$ cat src/rtl/sonic_vc_tx_width_adapter_p0.sv
// 128-bit to 64-bit Avalon-ST TX width adapter with a two-slot skid buffer,
// configurable inter-packet gap after every eop, and packet/error counters.
module sonic_vc_tx_width_adapter_p0 #(
    parameter int GAP_W = 4,
    parameter int CNT_W = 32
) (
    input  logic             wrclock,
    input  logic             reset_n,
    output logic             avalonst_sink_ready,
    input  logic             avalonst_sink_valid,
    input  logic [127:0]     avalonst_sink_data,
    input  logic [1:0]       avalonst_sink_empty,
    input  logic             avalonst_sink_startofpacket,
    input  logic             avalonst_sink_endofpacket,
    input  logic             avalonst_sink_error,
    input  logic             avalonst_source_ready,
    output logic             avalonst_source_valid,
    output logic [63:0]      avalonst_source_data,
    output logic             avalonst_source_empty,
    output logic             avalonst_source_startofpacket,
    output logic             avalonst_source_endofpacket,
    output logic             avalonst_source_error,
    input  logic [GAP_W-1:0] cfg_ipg,
    output logic [CNT_W-1:0] tx_pkt_count,
    output logic [CNT_W-1:0] tx_err_count,
    output logic [1:0]       debug_state
);

    localparam logic [1:0] ST_IDLE = 2'd0;
    localparam logic [1:0] ST_HI   = 2'd1;
    localparam logic [1:0] ST_LO   = 2'd2;
    localparam logic [1:0] ST_GAP  = 2'd3;

    // Slot layout: [132] error, [131] eop, [130] sop, [129:128] empty, [127:0] data.
    logic [132:0]     h_slot, s_slot, in_beat;
    logic             h_valid, s_valid, req_d1;
    logic [1:0]       live_q;
    logic [1:0]       state, next_state, after_state;
    logic [GAP_W-1:0] gap_cnt, next_gap, after_gap;
    logic             live, two_halves, last_half, out_fire, h_free;
    logic [1:0]       room_used;

    // Handshakes: sink side has ready latency 1 (a beat may appear only in the
    // cycle after sink_ready was high, and is always taken); source side has
    // ready latency 0 (a half transfers when source_valid && source_ready).
    assign in_beat = {avalonst_sink_error, avalonst_sink_endofpacket,
                      avalonst_sink_startofpacket, avalonst_sink_empty,
                      avalonst_sink_data};

    // live goes high two edges after reset release, keeping both sides quiet meanwhile.
    assign live      = live_q[1];
    assign room_used = {1'b0, h_valid} + {1'b0, s_valid} + {1'b0, req_d1};
    assign avalonst_sink_ready = live && (room_used < 2'd2);

    assign two_halves = !h_slot[131] || !h_slot[129];
    assign last_half  = (state == ST_LO) || ((state == ST_HI) && !two_halves);
    assign out_fire   = avalonst_source_valid && avalonst_source_ready;
    assign h_free     = out_fire && last_half;

    assign avalonst_source_valid = live && ((state == ST_HI) || (state == ST_LO));
    assign avalonst_source_data  = !avalonst_source_valid ? 64'd0 :
                                   (state == ST_HI) ? h_slot[127:64] : h_slot[63:0];
    assign avalonst_source_startofpacket = avalonst_source_valid && (state == ST_HI) && h_slot[130];
    assign avalonst_source_endofpacket   = avalonst_source_valid && last_half && h_slot[131];
    assign avalonst_source_empty         = avalonst_source_endofpacket && h_slot[128];
    assign avalonst_source_error         = avalonst_source_valid && h_slot[132];
    assign debug_state                   = state;

    always_comb begin
        after_state = ST_IDLE;
        after_gap   = '0;
        if (h_slot[131] && (cfg_ipg != '0)) begin
            after_state = ST_GAP;
            after_gap   = cfg_ipg;
        end else if (s_valid || avalonst_sink_valid) begin
            after_state = ST_HI;
        end

        next_state = state;
        next_gap   = gap_cnt;
        case (state)
            ST_IDLE: begin
                if (h_valid || avalonst_sink_valid) next_state = ST_HI;
            end
            ST_HI: begin
                if (out_fire) begin
                    if (two_halves) begin
                        next_state = ST_LO;
                    end else begin
                        next_state = after_state;
                        next_gap   = after_gap;
                    end
                end
            end
            ST_LO: begin
                if (out_fire) begin
                    next_state = after_state;
                    next_gap   = after_gap;
                end
            end
            default: begin
                // A beat landing on the last gap cycle goes straight into H.
                if (gap_cnt <= GAP_W'(1)) begin
                    next_gap   = '0;
                    next_state = (h_valid || avalonst_sink_valid) ? ST_HI : ST_IDLE;
                end else begin
                    next_gap = gap_cnt - GAP_W'(1);
                end
            end
        endcase
    end

    always_ff @(posedge wrclock) begin
        if (!reset_n) begin
            h_slot       <= '0;
            s_slot       <= '0;
            h_valid      <= 1'b0;
            s_valid      <= 1'b0;
            req_d1       <= 1'b0;
            live_q       <= 2'b00;
            state        <= ST_IDLE;
            gap_cnt      <= '0;
            tx_pkt_count <= '0;
            tx_err_count <= '0;
        end else begin
            req_d1  <= avalonst_sink_ready;
            live_q  <= {live_q[0], 1'b1};
            state   <= next_state;
            gap_cnt <= next_gap;

            // S always holds the younger beat, so it refills H before a new arrival.
            if (h_free) begin
                if (s_valid) begin
                    h_slot <= s_slot;
                    if (avalonst_sink_valid) s_slot <= in_beat;
                    else                     s_valid <= 1'b0;
                end else if (avalonst_sink_valid) begin
                    h_slot <= in_beat;
                end else begin
                    h_valid <= 1'b0;
                end
            end else if (avalonst_sink_valid) begin
                if (!h_valid) begin
                    h_slot  <= in_beat;
                    h_valid <= 1'b1;
                end else begin
                    s_slot  <= in_beat;
                    s_valid <= 1'b1;
                end
            end

            if (h_free && h_slot[131]) begin
                tx_pkt_count <= tx_pkt_count + CNT_W'(1);
                if (h_slot[132]) tx_err_count <= tx_err_count + CNT_W'(1);
            end
        end
    end

endmodule

$ cat config.mk
export PLATFORM = ihp-sg13g2
export DESIGN_NAME = sonic_vc_tx_width_adapter_p0
export DESIGN_NICKNAME = d
export VERILOG_FILES = /design/src/rtl/sonic_vc_tx_width_adapter_p0.sv
export SDC_FILE = /design/constraint.sdc
export NUM_CORES = 1
export LEC_CHECK = 0
export ABC_AREA = 1
export ABC_CLOCK_PERIOD_IN_PS = 2200
export BUFFER_PORTS_ARGS = -buffer_cell sg13g2_buf_2
export CAP_MARGIN = 30
export CORE_ASPECT_RATIO = 2
export CORE_UTILIZATION = 43
export DETAILED_ROUTE_END_ITERATION = 12
export PLACE_DENSITY = 0.67
export SLEW_MARGIN = 10
export SYNTH_ARGS = -nofsm -noshare
export SYNTH_HDL_FRONTEND = slang
export SYNTH_SLANG_ARGS = --single-unit
$ cat constraint.sdc
create_clock -name wrclock -period 2.2 [get_ports wrclock]
set_input_delay 0.22 -clock wrclock [delete_from_list [all_inputs] [get_ports wrclock]]
set_output_delay 0.22 -clock wrclock [all_outputs]
set_load 0.005 [all_outputs]
$ cat ihp-sg13g2_excerpts/config.mk
# Excerpt of ihp-sg13g2/config.mk
# The design's config.mk overrides what is set with ?=.
export DONT_USE_CELLS += \
sg13g2_lgcp_1 \
sg13g2_sighold \
sg13g2_slgcp_1 \
sg13g2_dfrbp_2
export IO_PLACER_V ?= Metal2
export IO_PLACER_H ?= Metal3
export MIN_ROUTING_LAYER    ?= Metal2
export MAX_ROUTING_LAYER    ?= Metal5
$ cat ihp-sg13g2_excerpts/tech.lef
# Excerpt of ihp-sg13g2/lef/sg13g2_tech.lef
LAYER Metal1
  TYPE ROUTING ;
  DIRECTION HORIZONTAL ;
  PITCH 0.42 ;
  WIDTH 0.16 ;
END Metal1
LAYER Metal2
  TYPE ROUTING ;
  DIRECTION VERTICAL ;
  PITCH 0.48 ;
  WIDTH 0.20 ;
END Metal2
LAYER Metal3
  TYPE ROUTING ;
  DIRECTION HORIZONTAL ;
  PITCH 0.42 ;
  WIDTH 0.20 ;
END Metal3
LAYER Metal4
  TYPE ROUTING ;
  DIRECTION VERTICAL ;
  PITCH 0.48 ;
  WIDTH 0.20 ;
END Metal4
LAYER Metal5
  TYPE ROUTING ;
  DIRECTION HORIZONTAL ;
  PITCH 0.42 ;
  WIDTH 0.20 ;
END Metal5
# Excerpt of ihp-sg13g2/lef/sg13g2_stdcell.lef
SITE CoreSite
  CLASS CORE ;
  SIZE 0.48 BY 3.78 ;
END CoreSite
$ cat ihp-sg13g2_excerpts/setRC.tcl
# Excerpt of ihp-sg13g2/setRC.tcl
# kohm/um and pF/um, for estimates until the routed wires are extracted.
set_layer_rc -layer Metal2 -resistance 2.53519E-03 -capacitance 1.69121E-04
set_layer_rc -layer Metal3 -resistance 1.54329E-03 -capacitance 1.82832E-04
set_layer_rc -layer Metal4 -resistance 6.31424E-04 -capacitance 1.66454E-04
set_layer_rc -layer Metal5 -resistance 6.84051E-04 -capacitance 8.57431E-05
set_wire_rc -signal -resistance 2.07259E-03 -capacitance 1.73072E-04
set_wire_rc -clock -resistance 2.48603E-03 -capacitance 1.44812E-04
$ cat ihp-sg13g2_excerpts/cells.lib
/* An excerpt, not the whole library; the values are those that the flow read. Cells: for some kinds
   of gate, the type with the most instances after synthesis. Some cells of the worst setup path
   after synthesis are included. Delay tables are given for some arcs of that path. The other tables
   are samples, cut to their first index points. Everything else is left out. */
/* ihp-sg13g2/lib/sg13g2_stdcell_typ_1p20V_25C.lib */
library (sg13g2_stdcell_typ_1p20V_25C) {
  delay_model : table_lookup;
  capacitive_load_unit (1,pf);
  leakage_power_unit : "1pW";
  time_unit : "1ns";
  voltage_unit : "1V";
  input_threshold_pct_fall : 50;
  input_threshold_pct_rise : 50;
  nom_temperature : 25;
  nom_voltage : 1.2;
  output_threshold_pct_fall : 50;
  output_threshold_pct_rise : 50;
  slew_lower_threshold_pct_fall : 20;
  slew_lower_threshold_pct_rise : 20;
  slew_upper_threshold_pct_fall : 80;
  slew_upper_threshold_pct_rise : 80;
  operating_conditions (sg13g2_stdcell_typ_1p20V_25C) {
    process : 1;
    temperature : 25;
    voltage : 1.2;
  }
  power_lut_template (POWER_7x7ds1) {
    variable_1 : input_transition_time;
    variable_2 : total_output_net_capacitance;
  }
  lu_table_template (TIMING_DELAY_7x7ds1) {
    variable_1 : input_net_transition;
    variable_2 : total_output_net_capacitance;
  }
  power_lut_template (passive_POWER_7x1ds1) {
    variable_1 : input_transition_time;
  }
  cell (sg13g2_a21oi_1) {
    area : 9.072;
    cell_leakage_power : 114.477;
    pin (Y) {
      direction : "output";
      function : "!((A1*A2)+B1)";
      max_capacitance : 0.3;
      internal_power () {
        related_pin : "B1";
        rise_power (POWER_7x7ds1) {
          index_1 ("0.0186, 0.0966, 0.174");
          index_2 ("0.001, 0.0234");
          values ( \
            "0.00220478, 0.00264468", \
            "0.00214634, 0.00240001", \
            "0.00229774, 0.00232475" \
          );
        }
      }
    }
    pin (A1) {
      direction : "input";
      capacitance : 0.00301392;
    }
    pin (A2) {
      direction : "input";
      capacitance : 0.00304949;
    }
    pin (B1) {
      direction : "input";
      capacitance : 0.00287829;
    }
  }
  cell (sg13g2_dfrbpq_1) {
    area : 48.9888;
    cell_leakage_power : 510.516;
    pin (Q) {
      direction : "output";
      function : "IQ";
      max_capacitance : 0.3;
      timing () {
        related_pin : "CLK";
        timing_sense : non_unate;
        timing_type : rising_edge;
        cell_rise (TIMING_DELAY_7x7ds1) {
          index_1 ("0.0186, 0.0966, 0.174, 0.3294, 0.6408, 1.263, 2.5074");
          index_2 ("0.001, 0.0234, 0.039, 0.0648, 0.108, 0.18, 0.3");
          values ( \
            "0.156312, 0.221556, 0.264872, 0.336742, 0.456284, 0.655461, 0.98727", \
            "0.193883, 0.259702, 0.303134, 0.374646, 0.494267, 0.693571, 1.02603", \
            "0.219552, 0.28525, 0.328671, 0.400172, 0.519756, 0.718981, 1.05283", \
            "0.258003, 0.323679, 0.367198, 0.438686, 0.558207, 0.75734, 1.0894", \
            "0.313349, 0.378983, 0.422406, 0.494019, 0.613563, 0.812697, 1.14462", \
            "0.389671, 0.455303, 0.498808, 0.570266, 0.689911, 0.889149, 1.22102", \
            "0.492522, 0.55849, 0.601935, 0.673454, 0.793027, 0.992345, 1.32417" \
          );
        }
      }
    }
    pin (CLK) {
      direction : "input";
      capacitance : 0.00276968;
      internal_power () {
        rise_power (passive_POWER_7x1ds1) {
          index_1 ("0.0186, 0.0966, 0.174");
          values ( \
            "0.0110468, 0.0106605, 0.0106869" \
          );
        }
      }
    }
    pin (D) {
      direction : "input";
      capacitance : 0.00141962;
    }
    pin (RESET_B) {
      direction : "input";
      capacitance : 0.00508666;
    }
    ff (IQ,IQN) {
      clear : "RESET_B'";
      clocked_on : "CLK";
      next_state : "D";
    }
  }
  cell (sg13g2_nor2_1) {
    area : 7.2576;
    cell_leakage_power : 82.9235;
    pin (Y) {
      direction : "output";
      function : "!(A+B)";
      max_capacitance : 0.3;
    }
    pin (A) {
      direction : "input";
      capacitance : 0.00304068;
    }
    pin (B) {
      direction : "input";
      capacitance : 0.00291906;
    }
  }
  cell (sg13g2_nor2_2) {
    area : 10.8864;
    pin (Y) {
      direction : "output";
      function : "!(A+B)";
      max_capacitance : 0.3;
      timing () {
        related_pin : "B";
        timing_sense : negative_unate;
        timing_type : combinational;
        cell_rise (TIMING_DELAY_7x7ds1) {
          index_1 ("0.0186, 0.0966, 0.174, 0.3294, 0.6408, 1.263, 2.5074");
          index_2 ("0.001, 0.0234, 0.039, 0.0648, 0.108, 0.18, 0.3");
          values ( \
            "0.0310609, 0.0993172, 0.144975, 0.219761, 0.344584, 0.552478, 0.899323", \
            "0.0515849, 0.133242, 0.179925, 0.255235, 0.380412, 0.588677, 0.935714", \
            "0.062146, 0.161613, 0.212425, 0.289809, 0.415365, 0.623506, 0.970105", \
            "0.0767924, 0.204997, 0.266687, 0.354271, 0.486423, 0.696637, 1.04305", \
            "0.0960221, 0.26652, 0.346924, 0.456857, 0.612191, 0.839146, 1.19266", \
            "0.121341, 0.34647, 0.454533, 0.599503, 0.797765, 1.07213, 1.46405", \
            "0.153764, 0.45101, 0.594452, 0.790402, 1.05603, 1.41106, 1.90204" \
          );
        }
      }
    }
    pin (A) {
      direction : "input";
      capacitance : 0.00580332;
    }
    pin (B) {
      direction : "input";
      capacitance : 0.00560432;
    }
  }
  cell (sg13g2_o21ai_1) {
    area : 9.072;
    cell_leakage_power : 126.64;
    pin (Y) {
      direction : "output";
      function : "!((A1+A2)*B1)";
      max_capacitance : 0.3;
      timing () {
        related_pin : "A2";
        timing_sense : negative_unate;
        timing_type : combinational;
        cell_rise (TIMING_DELAY_7x7ds1) {
          index_1 ("0.0186, 0.0966, 0.174, 0.3294, 0.6408, 1.263, 2.5074");
          index_2 ("0.001, 0.0234, 0.039, 0.0648, 0.108, 0.18, 0.3");
          values ( \
            "0.0584838, 0.216364, 0.323736, 0.501108, 0.797254, 1.29094, 2.11355", \
            "0.0878974, 0.251992, 0.359716, 0.537206, 0.834034, 1.32767, 2.1505", \
            "0.108542, 0.286795, 0.394957, 0.572486, 0.869307, 1.3633, 2.186", \
            "0.138326, 0.351492, 0.466028, 0.646014, 0.942668, 1.43697, 2.25916", \
            "0.182284, 0.454787, 0.590403, 0.787454, 1.09313, 1.58775, 2.4096", \
            "0.246029, 0.602823, 0.773941, 1.01491, 1.36082, 1.8818, 2.7062", \
            "0.341258, 0.812032, 1.03885, 1.34698, 1.78162, 2.39048, 3.28783" \
          );
        }
      }
    }
    pin (A1) {
      direction : "input";
      capacitance : 0.00337155;
    }
    pin (A2) {
      direction : "input";
      capacitance : 0.0033406;
    }
    pin (B1) {
      direction : "input";
      capacitance : 0.00320963;
    }
  }
}
* After elaboration in Yosys (flattened, before gate mapping) *
Cells that the tools add are included.

word-level totals
  bits in registers = 341
  latch bits = 0
  bits in writable memories = 0
  memory bits (read-only) = 0
  input bits = 141
  output and inout port bits = 136
  word-level logic and storage cells = 100
  memories kept = 0

cells by class
  $add $sub $neg = 5
  $mul = 0
  divide/modulo/power cells = 0
  order comparisons = 2
  equal/unequal tests = 11
  shift operators = 0
  muxes and demuxes = 36
  bitwise gates (word level) = 1
  reduce and logical (&&, ||, !) cells = 34

operators with widths
  cell                     count
  $mux W133                9
  $mux W64                 2
  $add A32 B1 Y32 const B  2
  $mux W4                  5
  $ne A2 B2 Y1 const B     8
  $logic_and A1 B1 Y1      13
  $mux W1                  12
  $mux W2                  6
  $pmux W4 S3              1
  $reduce_and A4 Y1        3
  $reduce_bool A4 Y1       2
  $pmux W2 S3              1
  $reduce_and A3 Y1        2
  $reduce_bool A2 Y1       3
  $logic_or A1 B1 Y1       5
  $le A4 B1 Y1 const B     1
  $reduce_and A2 Y1        2
  $sub A4 B1 Y4 const B    1
  $logic_not A1 Y1         3
  $add A1 B1 Y2            1
  $add A2 B1 Y2            1
  $eq A2 B1 Y1 const B     1
  $eq A2 B2 Y1 const B     1
  $logic_not A2 Y1         1
  3 further kinds          3

* Depth between registers and ports, before layout *
  word-level depth = 8
  mapped depth = 28
  gate-level depth less buffers = 27

* Worst setup path after synthesis *
No wires, ideal clock.

  kind = reg2reg
  from = register state[1] (netlist: debug_state[1])
  to = register tx_err_count[25]
  library setup time = 0.123 ns
  data arrival time = 2.227 ns
  required time = 2.077 ns
  setup slack = -0.150 ns
  stages on the path, launching flop included = 27
  path buffers = 2
  clock period less this slack = 2.350 ns
  cells stage by stage = dfrbpq_1 > buf_8 > nor2_1 > nor2_2 > nand2_2 > nor2_2 > nand2_2 > nor2_2 > buf_4 > inv_4 > nor2_2 > and2_2 > nand2_2 > nor3_2 > nand2_2 > nor3_2 > nand2_2 > nor2b_2 > nand2_2 > nor3_2 > nand2_2 > nor2b_2 > nand2_2 > nor2b_2 > nand2_2 > o21ai_1 > a21oi_1

between the ends
  cells in the longest elaborated chain, start to end = 7
  elaborated cells between the ends (all ways) = 10
  those cells by class = eq/ne (2); reduce/logical (8)

ends and longest elaborated chain
  what                                                 RTL line  RTL
  from (decl)                                          38        logic [1:0] state, next_state, after_state;
  from (signal assigned)                               128       state <= next_state;
  $eq A2 B1 Y1 / $eq A2 B2 Y1 (equally long branches)  56, 60
  $logic_or A1 B1 Y1                                   60        assign avalonst_source_valid = live && ((state == ST_HI) || (state == ST_LO));
  $logic_and A1 B1 Y1                                  60
  $logic_and A1 B1 Y1                                  57        assign out_fire = avalonst_source_valid && avalonst_source_ready;
  $logic_and A1 B1 Y1 (*)                              58        assign h_free = out_fire && last_half;
  $logic_and A1 B1 Y1 (*)                              152       if (h_free && h_slot[131]) begin
  $reduce_and A2 Y1 (no source line) (*)               -
  to (signal assigned)                                 154       if (h_slot[132]) tx_err_count <= tx_err_count + CNT_W'(1);
  to (decl)                                            25        output logic [CNT_W-1:0] tx_err_count,

Mark *: on every way between the ends. The rest lies on a longest branch, timed or not.
A chain may end at the register's enable or synchronous reset.

* Final worst setup path *
Ends and elaborated chain as after synthesis.

* Cells and area after synthesis, for the excerpt's cell types *
instances and area
  cell              count  total area (um^2)
  a21oi_1           484    4390.8
  dfrbpq_1          341    16705.2
  o21ai_1           279    2531.1
  nor2_1            214    1553.1
  nor2_2            11     119.8
  other types (25)  666    4960.3
  all cells         1995   30260.3

* Worst setup path after synthesis, arc by arc *
No wires, ideal clock.

start of the path
  kind = reg2reg
  launch clock arrival = 0.0000 ns

arc by arc
  cell            timing arc  transitions   input slew (ns)  load (pF)  cell delay (ns)  arrival at the output (ns)
  dfrbpq_1        CLK to Q    rise to rise  0.0000           0.0137     0.1843           0.1843
  buf_8           A to X      rise to rise  0.0659           0.0212     0.0868           0.2711
  nor2_1          A to Y      rise to fall  0.0263           0.0119     0.0539           0.3250
  nor2_2          A to Y      fall to rise  0.0565           0.0148     0.0940           0.4190
  nand2_2         A to Y      rise to fall  0.0806           0.0150     0.0802           0.4991
  nor2_2          B to Y      fall to rise  0.0657           0.0132     0.0851           0.5843
  nand2_2         A to Y      rise to fall  0.0786           0.0290     0.1150           0.6993
  nor2_2          B to Y      fall to rise  0.1027           0.0039     0.0630           0.7623
  buf_4           A to X      rise to rise  0.0498           0.0359     0.1162           0.8785
  inv_4           A to Y      rise to fall  0.0532           0.0282     0.0436           0.9221
  nor2_2          B to Y      fall to rise  0.0332           0.0091     0.0604           0.9825
  and2_2          A to X      rise to rise  0.0584           0.0117     0.1189           1.1014
  [3 not listed]  -           -             -                -          -                -
  nor3_2          C to Y      fall to rise  0.0603           0.0117     0.1078           1.4507
  nand2_2         A to Y      rise to fall  0.1137           0.0083     0.0715           1.5222
  nor2b_2         A to Y      fall to rise  0.0533           0.0117     0.0732           1.5954
  nand2_2         A to Y      rise to fall  0.0711           0.0111     0.0670           1.6624
  nor3_2          C to Y      fall to rise  0.0536           0.0117     0.1057           1.7681
  nand2_2         A to Y      rise to fall  0.1128           0.0083     0.0714           1.8395
  nor2b_2         A to Y      fall to rise  0.0531           0.0117     0.0731           1.9126
  nand2_2         A to Y      rise to fall  0.0711           0.0083     0.0602           1.9728
  nor2b_2         A to Y      fall to rise  0.0462           0.0117     0.0710           2.0438
  nand2_2         A to Y      rise to fall  0.0700           0.0090     0.0614           2.1052
  o21ai_1         A2 to Y     fall to rise  0.0477           0.0030     0.0834           2.1886
  a21oi_1         B1 to Y     rise to fall  0.0701           0.0014     0.0380           2.2266

end of the path
  data arrival time = 2.2266 ns
  required time = 2.0768 ns
  setup slack = -0.1498 ns

==> summary.md <==
| Metric | Value |
|---|---|
| Layout fillers | 3881 |
| #FFs+latches synth | 341 |
| Initial DRT Pass Iterations | 5 |
| Initial antenna violation count | 0 |
| Vias | 15604 |
| Most frequent cells in the layout | 484 x a21oi_1, 341 x tiehi, 336 x dfrbpq_1 |
| Pins over their fanout limit | 0 |
| Total power | 16.2 mW |
| Detailed router's first-iteration violation count | 884 |
| Starting Density | around 44% |
| Minimum clock period | 2.30 ns |
| Clock latency at the later pin of the worst-skew pair | 0.28 ns |
| Slew @ Worst Pin | approximately 0.48 ns |
| Simple-Gate Fraction of Synth Area | 13.8% |
| Metal3 usage | roughly 15% |
| # DRC | 0 |
| Max-Cap Viols | 0 |
| GPL Wtd Cong | 0.560 |
| Pin count of the biggest net entering global routing | 9 |
| Clock buffer count from CTS | 52 |
| CTS tree | built |
| Tapcell count | 0 |
| Mapped Area | ~30000 µm² |
| Share of layout cells above drive strength 1 | about 15% |
| Die Width | around 220 µm |
| Largest family of logic cells by synthesized area | compound AO/OA/AOI/OAI gates |
| Final Max Tran Viols | 0 |
| Commonest non-fill, non-tap cell in the layout | a21oi_1 |
| Failing checks | setup timing |
| Area grow syn2layout | 30.5% |
| Req. time, crit path | between 2 and 2.5 ns |
| Compound-Gate Fraction of Synth Area | 23.2% |
| Gr busiest metal | Metal2 |
| Crit-path max FO | 6 |
| Die height | 410 µm |
| Antenna cells | 0 |
| Vias in the first global route | about 16000 |
| Clk buf depth | 3 |
| Multiplexer share of the synthesized area | 0% |
| Multi-input logic area | between 10000 and 15000 µm² |
| Final nets | 2993 |
| Antenna Nets Post-Route | 0 |
| Hold crit path type | input pin to flip-flop |
| Clock Sinks | 341 |
| Number of I/O pins | 277 |
| Synthesized area per cell | ~15 µm² |
| Core ar. | 69300 µm² |
| CP endpoint kind | flip-flop |
| Metal2 usage | between 20% and 30% |
| Layout Skew | 0.00783 ns |
| Startpoint Class | flip-flop |
| Reg clk slew, reported paths | 0.03 ns |
| Status | finished, violations left |
| Setup ws final | -0.102 ns |
| DR WL/cell | 24.4 µm |
| Yosys warns | 1 |
| VDD IR max | between 8 and 9 mV |
| Vias/cell | 5.46 |
| Crit path kind | flip-flop to flip-flop |
| Worst EP arrival | 2.46 ns |
| Commonest register cell after synthesis | dfrbpq_1 |
| LEAKAGE | 2060 nW |
| Seq/Total Area, Yosys | 55.2% |
| Root buffer cell | buf_16 |
| First-pass GRT wire length | 106000 µm |
| Final setup violation count | 9 |
| Reg area | 16700 µm² |
| Fin crit share | 105% |
| Power Dens Cells | 410 nW/µm² |
| CTS Hold Buffers Added | 0 |
| Final hold slack | 0.156 ns |
| Routed WL | roughly 70000 µm |
| Synth unique cells | 30 |
| Worst relative slew slack | between 80% and 90% |
| Die area | 91300 µm² |
| H-tree depth | 3 |
| Post-DP HPWL | roughly 55000 µm |
| Grt ovf | 0 |
| Final Hold Vio Count | 0 |
| PortBufs | 276 |
| GRT Total Usage | 9.97% |
| Syn Inst Count | approximately 2000 |
| RSZ-0062 raised after global routing | yes |
| Rows | 98 |
| Metal4 usage | less than 1% |
| Fmax | 434 MHz |
| Xor/xnor share of the synthesized area | 0.480% |
[report_power, final]
part	total (mW)	switching [mW]	internal [mW]
logic	1.49	0.990	0.500
registers	9.01	0.120	8.89
clock network	5.70	1.90	3.80
total	16.2	3.01	13.2
[critical path: stages, from the launching register on]
cell	delay, ns
dfrbpq_2	0.21
buf_1	0.09
nand2_2	0.07
nand2_2	0.05
nand2_2	0.05
nor2_2	0.08
nand2_2	0.06
nor2_2	0.13
inv_8	0.04
nor2_2	0.07
and2_2	0.12
nand2_2	0.06
nor3_2	0.11
nand2_2	0.09
nor3_2	0.11
nand2_2	0.07
nor2b_2	0.08
nand2_2	0.07
nor3_2	0.11
nand2_2	0.08
nor2b_2	0.08
nand2_2	0.07
nor2b_2	0.08
nand2_2	0.07
o21ai_1	0.09
a21oi_1	0.04
[stage by stage]
step	worst slack, ns	area, µm²	std cells	util, %	setup TNS [ns]
3_5_place_dp	-0.168	36200	2727	52.2	-0.728
5_1_grt	-0.317	39500	2856	56.9	-4.04
4_1_cts	-0.0528	39500	2872	56.9	-0.189
6_report	-0.102	39500	2856	56.9	-0.380
3_3_place_gp	-0.0736	36200	2726	52.1	-0.0923
2_1_floorplan	-0.113	32800	2335	-	-0.218
[sequential cells by signal, indices dropped and copies added, names as in the netlist]
name          flops
tx_pkt_count     32
s_slot          133
live_q            2
s_valid           1
gap_cnt           4
debug_state       2
h_valid           1
req_d1            1
h_slot          133
tx_err_count     32
[repair_timing]
action / in CTS / in global routing
endpoints found under the setup margin: 39 / 117
pin swaps: 13 / 17
resized for setup: 14 / 31
setup buffers: 89 / 21
[Yosys cell counts, types with 6 or more instances]
| library cell | count | share of area [%] |
|---|---|---|
| nor2_2 | 11 | 0.40 |
| a21oi_1 | 484 | 15 |
| nand3_1 | 10 | 0.30 |
| nand4_1 | 10 | 0.36 |
| inv_1 | 194 | 3.5 |
| nand2_1 | 173 | 4.1 |
| nor2_1 | 214 | 5.1 |
| nand2_2 | 13 | 0.47 |
| xnor2_1 | 6 | 0.29 |
| o21ai_1 | 279 | 8.4 |
| buf_1 | 148 | 3.5 |
| nor2b_1 | 6 | 0.18 |
| nor3_1 | 60 | 1.8 |
| a22oi_1 | 6 | 0.22 |
| dfrbpq_1 | 341 | 55 |
[cells by family (layout without fill, tap and decap cells)]
logic type      count (synthesis)  count (layout)
flops                         341             341
xor+xnor                       10              10
buf+inv                       349             870
compound gates                771             771
simple gates                  523             523
other cells                     1             341
[final cells by class]
type / instances / area share [%]
flip-flops and latches: 341 / 42.3
clock buffers: 58 / 6.61
multi-input cells: 1304 / 29.1
inverters: 199 / 2.81
tie cells: 341 / 6.27
repair buffers: 613 / 12.9
[routing by layer]
layer	wire length (µm)	up-vias
Metal1	-	8325
Metal2	38100	6899
Metal3	29000	378
Metal4	2660	2
Metal5	5	-
[path summary, 6_finish.rpt]
| kind | start | end | slack (ns) | depth (start not counted) |
|---|---|---|---|---|
| setup / recovery | debug_state[1] | tx_err_count[25] | -0.10 | 25 |
| hold / removal | avalonst_sink_data[116] | s_slot[116] | 0.16 | 3 |
| setup reg to reg | debug_state[1] | tx_err_count[25] | -0.10 | 25 |
| hold reg to reg | live_q[0] | live_q[1] | 0.27 | 2 |
No activity file was read; power rests on OpenSTA's default activity.
